$ cat config.mk
export PLATFORM = asap7
export DESIGN_NAME = mem_port_arbiter_flat
export DESIGN_NICKNAME = d
export VERILOG_FILES = /design/src/rtl/mem_port_arbiter_if.sv /design/src/rtl/mem_port_arbiter.sv /design/src/flat_wrapper.sv
export SDC_FILE = /design/constraint.sdc
export NUM_CORES = 1
export LEC_CHECK = 0
export BUFFER_PORTS_ARGS = -buffer_cell BUFx2_ASAP7_75t_R
export CORE_MARGIN = 1
export CORE_UTILIZATION = 55
export CORNER = TC
export DETAILED_ROUTE_END_ITERATION = 8
export MAX_ROUTING_LAYER = M5
export PLACE_DENSITY_LB_ADDON = 0.12
export SLEW_MARGIN = 20
export SYNTH_ARGS = -nofsm -noshare
export SYNTH_HDL_FRONTEND = slang
export SYNTH_SLANG_ARGS = --single-unit
$ cat constraint.sdc
# times in ps, capacitances in fF
create_clock -name clk -period 440 [get_ports clk]
set_clock_uncertainty 5 [all_clocks]
set_input_delay 88 -clock clk [delete_from_list [all_inputs] [get_ports clk]]
set_output_delay 88 -clock clk [all_outputs]
set_load 2 [all_outputs]
$ cat src/rtl/mem_port_arbiter_if.sv
// Bundle of requester handshakes and the shared memory port seen by mem_port_arbiter.
interface mem_port_arbiter_if #(
    parameter int ADDR_W = 8,
    parameter int DATA_W = 8
);
    logic              if_req;
    logic [ADDR_W-1:0] if_addr;
    logic              if_ready;
    logic [DATA_W-1:0] if_rdata;
    logic              d_req;
    logic              d_we;
    logic [ADDR_W-1:0] d_addr;
    logic [DATA_W-1:0] d_wdata;
    logic              d_ready;
    logic [DATA_W-1:0] d_rdata;
    logic              bus_err;
    logic              grant_d;
    logic              mem_en;
    logic              mem_we;
    logic [ADDR_W-1:0] mem_addr;
    logic [DATA_W-1:0] mem_wdata;
    logic [DATA_W-1:0] mem_rdata;
    logic              mem_ack;

    modport slave (
        input  if_req, if_addr, d_req, d_we, d_addr, d_wdata, mem_rdata, mem_ack,
        output if_ready, if_rdata, d_ready, d_rdata, bus_err, grant_d,
               mem_en, mem_we, mem_addr, mem_wdata
    );

    modport master (
        output if_req, if_addr, d_req, d_we, d_addr, d_wdata, mem_rdata, mem_ack,
        input  if_ready, if_rdata, d_ready, d_rdata, bus_err, grant_d,
               mem_en, mem_we, mem_addr, mem_wdata
    );
endinterface

$ cat src/rtl/mem_port_arbiter.sv
// Shares one 8-bit memory port between instruction fetch and data load/store,
// one transaction at a time, with data priority, fetch anti-starvation and an ack watchdog.
module mem_port_arbiter #(
    parameter int ADDR_W         = 8,
    parameter int DATA_W         = 8,
    parameter int TIMEOUT        = 15,
    parameter int DATA_BURST_MAX = 3
) (
    input  logic                clk,
    input  logic                rst,
    mem_port_arbiter_if.slave   bus
);
    localparam int WD_W = 8;
    localparam int BC_W = $clog2(DATA_BURST_MAX + 1);
    localparam logic [WD_W-1:0] WD_LAST = WD_W'(TIMEOUT - 1);
    localparam logic [BC_W-1:0] BC_MAX  = BC_W'(DATA_BURST_MAX);

    typedef enum logic [1:0] {
        ST_IDLE = 2'd0,
        ST_BUSY = 2'd1,
        ST_RESP = 2'd2
    } state_t;

    state_t            state_q, state_d;
    logic [WD_W-1:0]   wd_q, wd_d;
    logic [BC_W-1:0]   burst_q, burst_d;
    logic              grant_q, grant_d;
    logic              mem_en_q, mem_en_d;
    logic              mem_we_q, mem_we_d;
    logic [ADDR_W-1:0] mem_addr_q, mem_addr_d;
    logic [DATA_W-1:0] mem_wdata_q, mem_wdata_d;
    logic              if_ready_q, if_ready_d;
    logic              d_ready_q, d_ready_d;
    logic              bus_err_q, bus_err_d;
    logic [DATA_W-1:0] if_rdata_q, if_rdata_d;
    logic [DATA_W-1:0] d_rdata_q, d_rdata_d;

    logic              any_req_s;
    logic              pick_d_s;
    logic              ack_s;
    logic              timeout_s;
    logic [DATA_W-1:0] rsp_data_s;

    // Arbitration and completion qualifiers; ack only counts while the strobe is up.
    always_comb begin
        any_req_s  = bus.if_req | bus.d_req;
        ack_s      = mem_en_q & bus.mem_ack;
        timeout_s  = (state_q == ST_BUSY) & ~ack_s & (wd_q == WD_LAST);
        rsp_data_s = ack_s ? bus.mem_rdata : {DATA_W{1'b0}};
        pick_d_s   = 1'b0;
        if (bus.d_req && !bus.if_req) begin
            pick_d_s = 1'b1;
        end else if (bus.d_req && bus.if_req) begin
            pick_d_s = (burst_q != BC_MAX);
        end else begin
            pick_d_s = 1'b0;
        end
    end

    // State register.
    always_ff @(posedge clk) begin
        if (rst) begin
            state_q <= ST_IDLE;
        end else begin
            state_q <= state_d;
        end
    end

    // Next-state logic.
    always_comb begin
        state_d = state_q;
        case (state_q)
            ST_IDLE: begin
                if (any_req_s) state_d = ST_BUSY;
                else           state_d = ST_IDLE;
            end
            ST_BUSY: begin
                if (ack_s || timeout_s) state_d = ST_RESP;
                else                    state_d = ST_BUSY;
            end
            ST_RESP: state_d = ST_IDLE;
            default: state_d = ST_IDLE;
        endcase
    end

    // Output/datapath next values; ready and error are single-cycle pulses into RESP.
    always_comb begin
        wd_d        = wd_q;
        burst_d     = burst_q;
        grant_d     = grant_q;
        mem_en_d    = mem_en_q;
        mem_we_d    = mem_we_q;
        mem_addr_d  = mem_addr_q;
        mem_wdata_d = mem_wdata_q;
        if_rdata_d  = if_rdata_q;
        d_rdata_d   = d_rdata_q;
        if_ready_d  = 1'b0;
        d_ready_d   = 1'b0;
        bus_err_d   = 1'b0;
        case (state_q)
            ST_IDLE: begin
                if (any_req_s) begin
                    grant_d  = pick_d_s;
                    mem_en_d = 1'b1;
                    wd_d     = {WD_W{1'b0}};
                    if (pick_d_s) begin
                        mem_addr_d  = bus.d_addr;
                        mem_we_d    = bus.d_we;
                        mem_wdata_d = bus.d_wdata;
                    end else begin
                        mem_addr_d  = bus.if_addr;
                        mem_we_d    = 1'b0;
                    end
                    // Only a data grant that leaves a fetch waiting extends the streak.
                    if (pick_d_s && bus.if_req) begin
                        if (burst_q != BC_MAX) burst_d = burst_q + BC_W'(1);
                        else                   burst_d = burst_q;
                    end else begin
                        burst_d = {BC_W{1'b0}};
                    end
                end else begin
                    mem_en_d = 1'b0;
                end
            end
            ST_BUSY: begin
                if (ack_s || timeout_s) begin
                    mem_en_d  = 1'b0;
                    mem_we_d  = 1'b0;
                    bus_err_d = timeout_s;
                    if (grant_q) begin
                        d_ready_d = 1'b1;
                        if (!mem_we_q) d_rdata_d = rsp_data_s;
                        else           d_rdata_d = d_rdata_q;
                    end else begin
                        if_ready_d = 1'b1;
                        if_rdata_d = rsp_data_s;
                    end
                end else begin
                    wd_d = wd_q + WD_W'(1);
                end
            end
            ST_RESP: begin
                mem_en_d = 1'b0;
            end
            default: begin
                mem_en_d = 1'b0;
                mem_we_d = 1'b0;
            end
        endcase
    end

    // Output and datapath registers.
    always_ff @(posedge clk) begin
        if (rst) begin
            wd_q        <= {WD_W{1'b0}};
            burst_q     <= {BC_W{1'b0}};
            grant_q     <= 1'b0;
            mem_en_q    <= 1'b0;
            mem_we_q    <= 1'b0;
            mem_addr_q  <= {ADDR_W{1'b0}};
            mem_wdata_q <= {DATA_W{1'b0}};
            if_ready_q  <= 1'b0;
            d_ready_q   <= 1'b0;
            bus_err_q   <= 1'b0;
            if_rdata_q  <= {DATA_W{1'b0}};
            d_rdata_q   <= {DATA_W{1'b0}};
        end else begin
            wd_q        <= wd_d;
            burst_q     <= burst_d;
            grant_q     <= grant_d;
            mem_en_q    <= mem_en_d;
            mem_we_q    <= mem_we_d;
            mem_addr_q  <= mem_addr_d;
            mem_wdata_q <= mem_wdata_d;
            if_ready_q  <= if_ready_d;
            d_ready_q   <= d_ready_d;
            bus_err_q   <= bus_err_d;
            if_rdata_q  <= if_rdata_d;
            d_rdata_q   <= d_rdata_d;
        end
    end

    assign bus.if_ready  = if_ready_q;
    assign bus.if_rdata  = if_rdata_q;
    assign bus.d_ready   = d_ready_q;
    assign bus.d_rdata   = d_rdata_q;
    assign bus.bus_err   = bus_err_q;
    assign bus.grant_d   = grant_q;
    assign bus.mem_en    = mem_en_q;
    assign bus.mem_we    = mem_we_q;
    assign bus.mem_addr  = mem_addr_q;
    assign bus.mem_wdata = mem_wdata_q;
endmodule

$ cat src/flat_wrapper.sv
// flat-port wrapper written by rule: the top's interface ports become plain ports
module mem_port_arbiter_flat 
#(
    parameter int ADDR_W         = 8,
    parameter int DATA_W         = 8,
    parameter int TIMEOUT        = 15,
    parameter int DATA_BURST_MAX = 3
)
  (clk, rst, bus_if_req, bus_if_addr, bus_d_req, bus_d_we, bus_d_addr, bus_d_wdata, bus_mem_rdata, bus_mem_ack, bus_if_ready, bus_if_rdata, bus_d_ready, bus_d_rdata, bus_bus_err, bus_grant_d, bus_mem_en, bus_mem_we, bus_mem_addr, bus_mem_wdata);
  mem_port_arbiter_if #(.ADDR_W(ADDR_W), .DATA_W(DATA_W)) bus_i ();
  input  logic clk;
  input  logic rst;
  input wire logic [$bits(bus_i.if_req)-1:0] bus_if_req;
  input wire logic [$bits(bus_i.if_addr)-1:0] bus_if_addr;
  input wire logic [$bits(bus_i.d_req)-1:0] bus_d_req;
  input wire logic [$bits(bus_i.d_we)-1:0] bus_d_we;
  input wire logic [$bits(bus_i.d_addr)-1:0] bus_d_addr;
  input wire logic [$bits(bus_i.d_wdata)-1:0] bus_d_wdata;
  input wire logic [$bits(bus_i.mem_rdata)-1:0] bus_mem_rdata;
  input wire logic [$bits(bus_i.mem_ack)-1:0] bus_mem_ack;
  output wire logic [$bits(bus_i.if_ready)-1:0] bus_if_ready;
  output wire logic [$bits(bus_i.if_rdata)-1:0] bus_if_rdata;
  output wire logic [$bits(bus_i.d_ready)-1:0] bus_d_ready;
  output wire logic [$bits(bus_i.d_rdata)-1:0] bus_d_rdata;
  output wire logic [$bits(bus_i.bus_err)-1:0] bus_bus_err;
  output wire logic [$bits(bus_i.grant_d)-1:0] bus_grant_d;
  output wire logic [$bits(bus_i.mem_en)-1:0] bus_mem_en;
  output wire logic [$bits(bus_i.mem_we)-1:0] bus_mem_we;
  output wire logic [$bits(bus_i.mem_addr)-1:0] bus_mem_addr;
  output wire logic [$bits(bus_i.mem_wdata)-1:0] bus_mem_wdata;
  assign bus_i.if_req = bus_if_req;
  assign bus_i.if_addr = bus_if_addr;
  assign bus_i.d_req = bus_d_req;
  assign bus_i.d_we = bus_d_we;
  assign bus_i.d_addr = bus_d_addr;
  assign bus_i.d_wdata = bus_d_wdata;
  assign bus_i.mem_rdata = bus_mem_rdata;
  assign bus_i.mem_ack = bus_mem_ack;
  assign bus_if_ready = bus_i.if_ready;
  assign bus_if_rdata = bus_i.if_rdata;
  assign bus_d_ready = bus_i.d_ready;
  assign bus_d_rdata = bus_i.d_rdata;
  assign bus_bus_err = bus_i.bus_err;
  assign bus_grant_d = bus_i.grant_d;
  assign bus_mem_en = bus_i.mem_en;
  assign bus_mem_we = bus_i.mem_we;
  assign bus_mem_addr = bus_i.mem_addr;
  assign bus_mem_wdata = bus_i.mem_wdata;
  mem_port_arbiter #(.ADDR_W(ADDR_W), .DATA_W(DATA_W), .TIMEOUT(TIMEOUT), .DATA_BURST_MAX(DATA_BURST_MAX)) u_core (.clk(clk), .rst(rst), .bus(bus_i));
endmodule
==> metrics.txt <==
status completed; final non-filler cell total 410; Worst setup EP type register; routability cong. 0.563; worst slew pin tran 165 ps; Fin. Hold Viols 0; Max-Cap Viols 0; Synth Flop Type DFFHQNx1; drt total wl 653 um; TNS Setup 0 ps; sequential area share after synthesis 41.0%; vias in the first global route 2,601; Worst slew margin 48.3%; Place WS 79.7 ps; WP buf/inv 0; Crit path max-delay family simple AND/OR/NAND/NOR gates; GRT Total Usage 10.8%; Via density 6.33; Root Buffer BUFx2; quantity of gates resized following cts 0; CTS clk-pin slew, worst paths 44 ps; Worst Setup EP u_core.bus.d_rdata[0]; DR WL/cell 1.59 um; Max clock buf depth 2; Hold Crit Start bus_d_we; final global-route overflow total 0; FF-to-FF Start u_core.wd_q[3]; Die X 10.0 um; Post-Place Cells 402; residual DRC count 0; max-slew violation total from the final report 0; Die Height 10.0 um; slack of the critical path 124 ps; Netlist cell types 28; asr flop ratio synth 0%; DR vias 2,596; Post-Syn Instances 285; fin nets 389; Initial DRC Count 51; largest net degree at the start of global routing 27; CP Cell Sequence NOR2x1, AND5x1, AO21x1, NAND2x2, AOI211x1; max incr delay on CP 84 ps; RSZ-0062 raised after global routing false; share of cells above drive strength 1 36.4%; CTS buffer count 5; P_leak 35.5 nW; worst hold path type input port to register; crit path from u_core.wd_q[3]; htree depth 2; final setup vio count 0; first-pass GRT wire length 1090 um; startpoint types register; ANT nets after route 0; Worst-Skew Late Latency 57 ps; hold buffers post-CTS 0; Post-DP HPWL 499 um; Worst VDD drop 1.84 mV; min Tclk post-route 316 ps; DRT Pass-1 Iters 4; crit path DAT 351 ps; Port Buffers 75; Syn Nets 323; starting density of the core 56.8%; worst r2r dst u_core.bus.d_rdata[0]; post-CTS setup buffers 0; commonest non-fill, non-tap cell in the layout BUFx2; Area Overhead vs Synth 18.6%; CTS sink cnt 50; M2 Use GR 17.8%; post-synthesis register bit count 50; core area 62.6 um2; reg2reg path depth 5; most frequent cells in the layout 81 x BUFx2, 51 x INVx1, 50 x DFFHQNx1; GR Util M4 2.61%; Inserted Diodes 0; Die ar. 101 um2; yosys warns 1; Mapped Area 35.5 um2; Final period util 71.9%; GRT Max-Usage Layer M2; Crit-path slowest cell AO21x1; IO Count 76; critical path class register to register; row cnt 29; GR Util M3 16.1%; WP data required 475 ps; flop2flop setup slack 124 ps; Mapped Avg Cell Area 0.125 um2; CTS tree done; Peak Freq 3160 MHz; stages on the worst setup path 5; largest fanout on the critical path 21; pwr dens 6500 nW/um2
[synthesized netlist by cell type, types with 3 or more instances]
master	number	share of area, %
OA21x2	6	1.7
NOR2x1	5	1.2
AND2x2	13	3.2
AOI21x1	7	2.3
OA211x2	19	6.2
AND3x1	26	6.4
OR3x1	9	2.2
DFFHQNx1	50	41
AO21x1	24	5.9
BUFx2	13	2.7
INVx1	51	6.3
AND5x1	3	0.98
NAND2x1	26	6.4
AOI211x1	16	7.9
[worst register-to-register path: cells and delay by family (launching register included)]
kind,cells,stage delay [ps]
simple gates,3,111
compound gates,2,106
flops,1,77
[through the flow]
stage	total power [mW]	hold slack, ps	area, um2	utilization (%)
after floorplan	0.198	51.5	35.5	-
after global routing	0.282	37.3	42.2	67.4
after detailed placement	0.212	53.7	41.4	66.1
after CTS	0.276	38.8	42.2	67.4
after global placement	0.211	53.4	41.4	66.1
final	0.274	40.3	42.2	67.4
[power breakdown]
group | internal (mW) | leakage [nW] | switching [mW]
clock | 0.0274 | 0.853 | 0.0412
sequential | 0.143 | 11.1 | 0.00491
combinational | 0.0264 | 23.5 | 0.0309
total | 0.197 | 35.5 | 0.0770
[cell type report]
cell class	count	area, um2
inverters	52	2.29
multi-input cells	167	17.4
fillers	372	20.4
well taps	58	1.69
repair buffers	75	5.47
flip-flops and latches	50	14.6
clock buffers	8	0.758
[logic make-up (layout without fill, tap and decap cells)]
family                 after synthesis  after routing  share of synthesized area (%)
and+or+nand+nor                     92             92                           23.8
AOI/OAI and AO/OA                   75             75                           25.1
buffers and inverters               68            135                           10.1
DFF                                 50             50                           41.0
[flip-flops by register name (all words and copies together), names as in the netlist]
register and flops:
u_core.bus.bus_err 1, u_core.bus.mem_wdata 8, u_core.burst_q 2, u_core.wd_q 8, u_core.bus.grant_d 1, u_core.bus.mem_addr 8
u_core.bus.mem_en 1, u_core.bus.mem_we 1, u_core.state_q 2, u_core.bus.d_ready 1, u_core.bus.if_ready 1, u_core.bus.d_rdata 8
u_core.bus.if_rdata 8
[metal layers]
layer	vias up	routed length, um
M6	0	0
M1	1086	-
M2	1346	250
M7	-	0
M5	0	43
M4	49	46
M3	115	312
[worst min-delay path by stage]
stage                                       end  slack, ps  cells past startpoint
after floorplan           u_core.bus.d_rdata[0]         51                      1
after CTS                     u_core.bus.mem_we         39                      3
final                         u_core.bus.mem_we         40                      3
after detailed placement  u_core.bus.d_rdata[5]         54                      1
after global placement    u_core.bus.d_rdata[1]         53                      1
after global routing          u_core.bus.mem_we         37                      3
(Power assumes the default switching activity.)
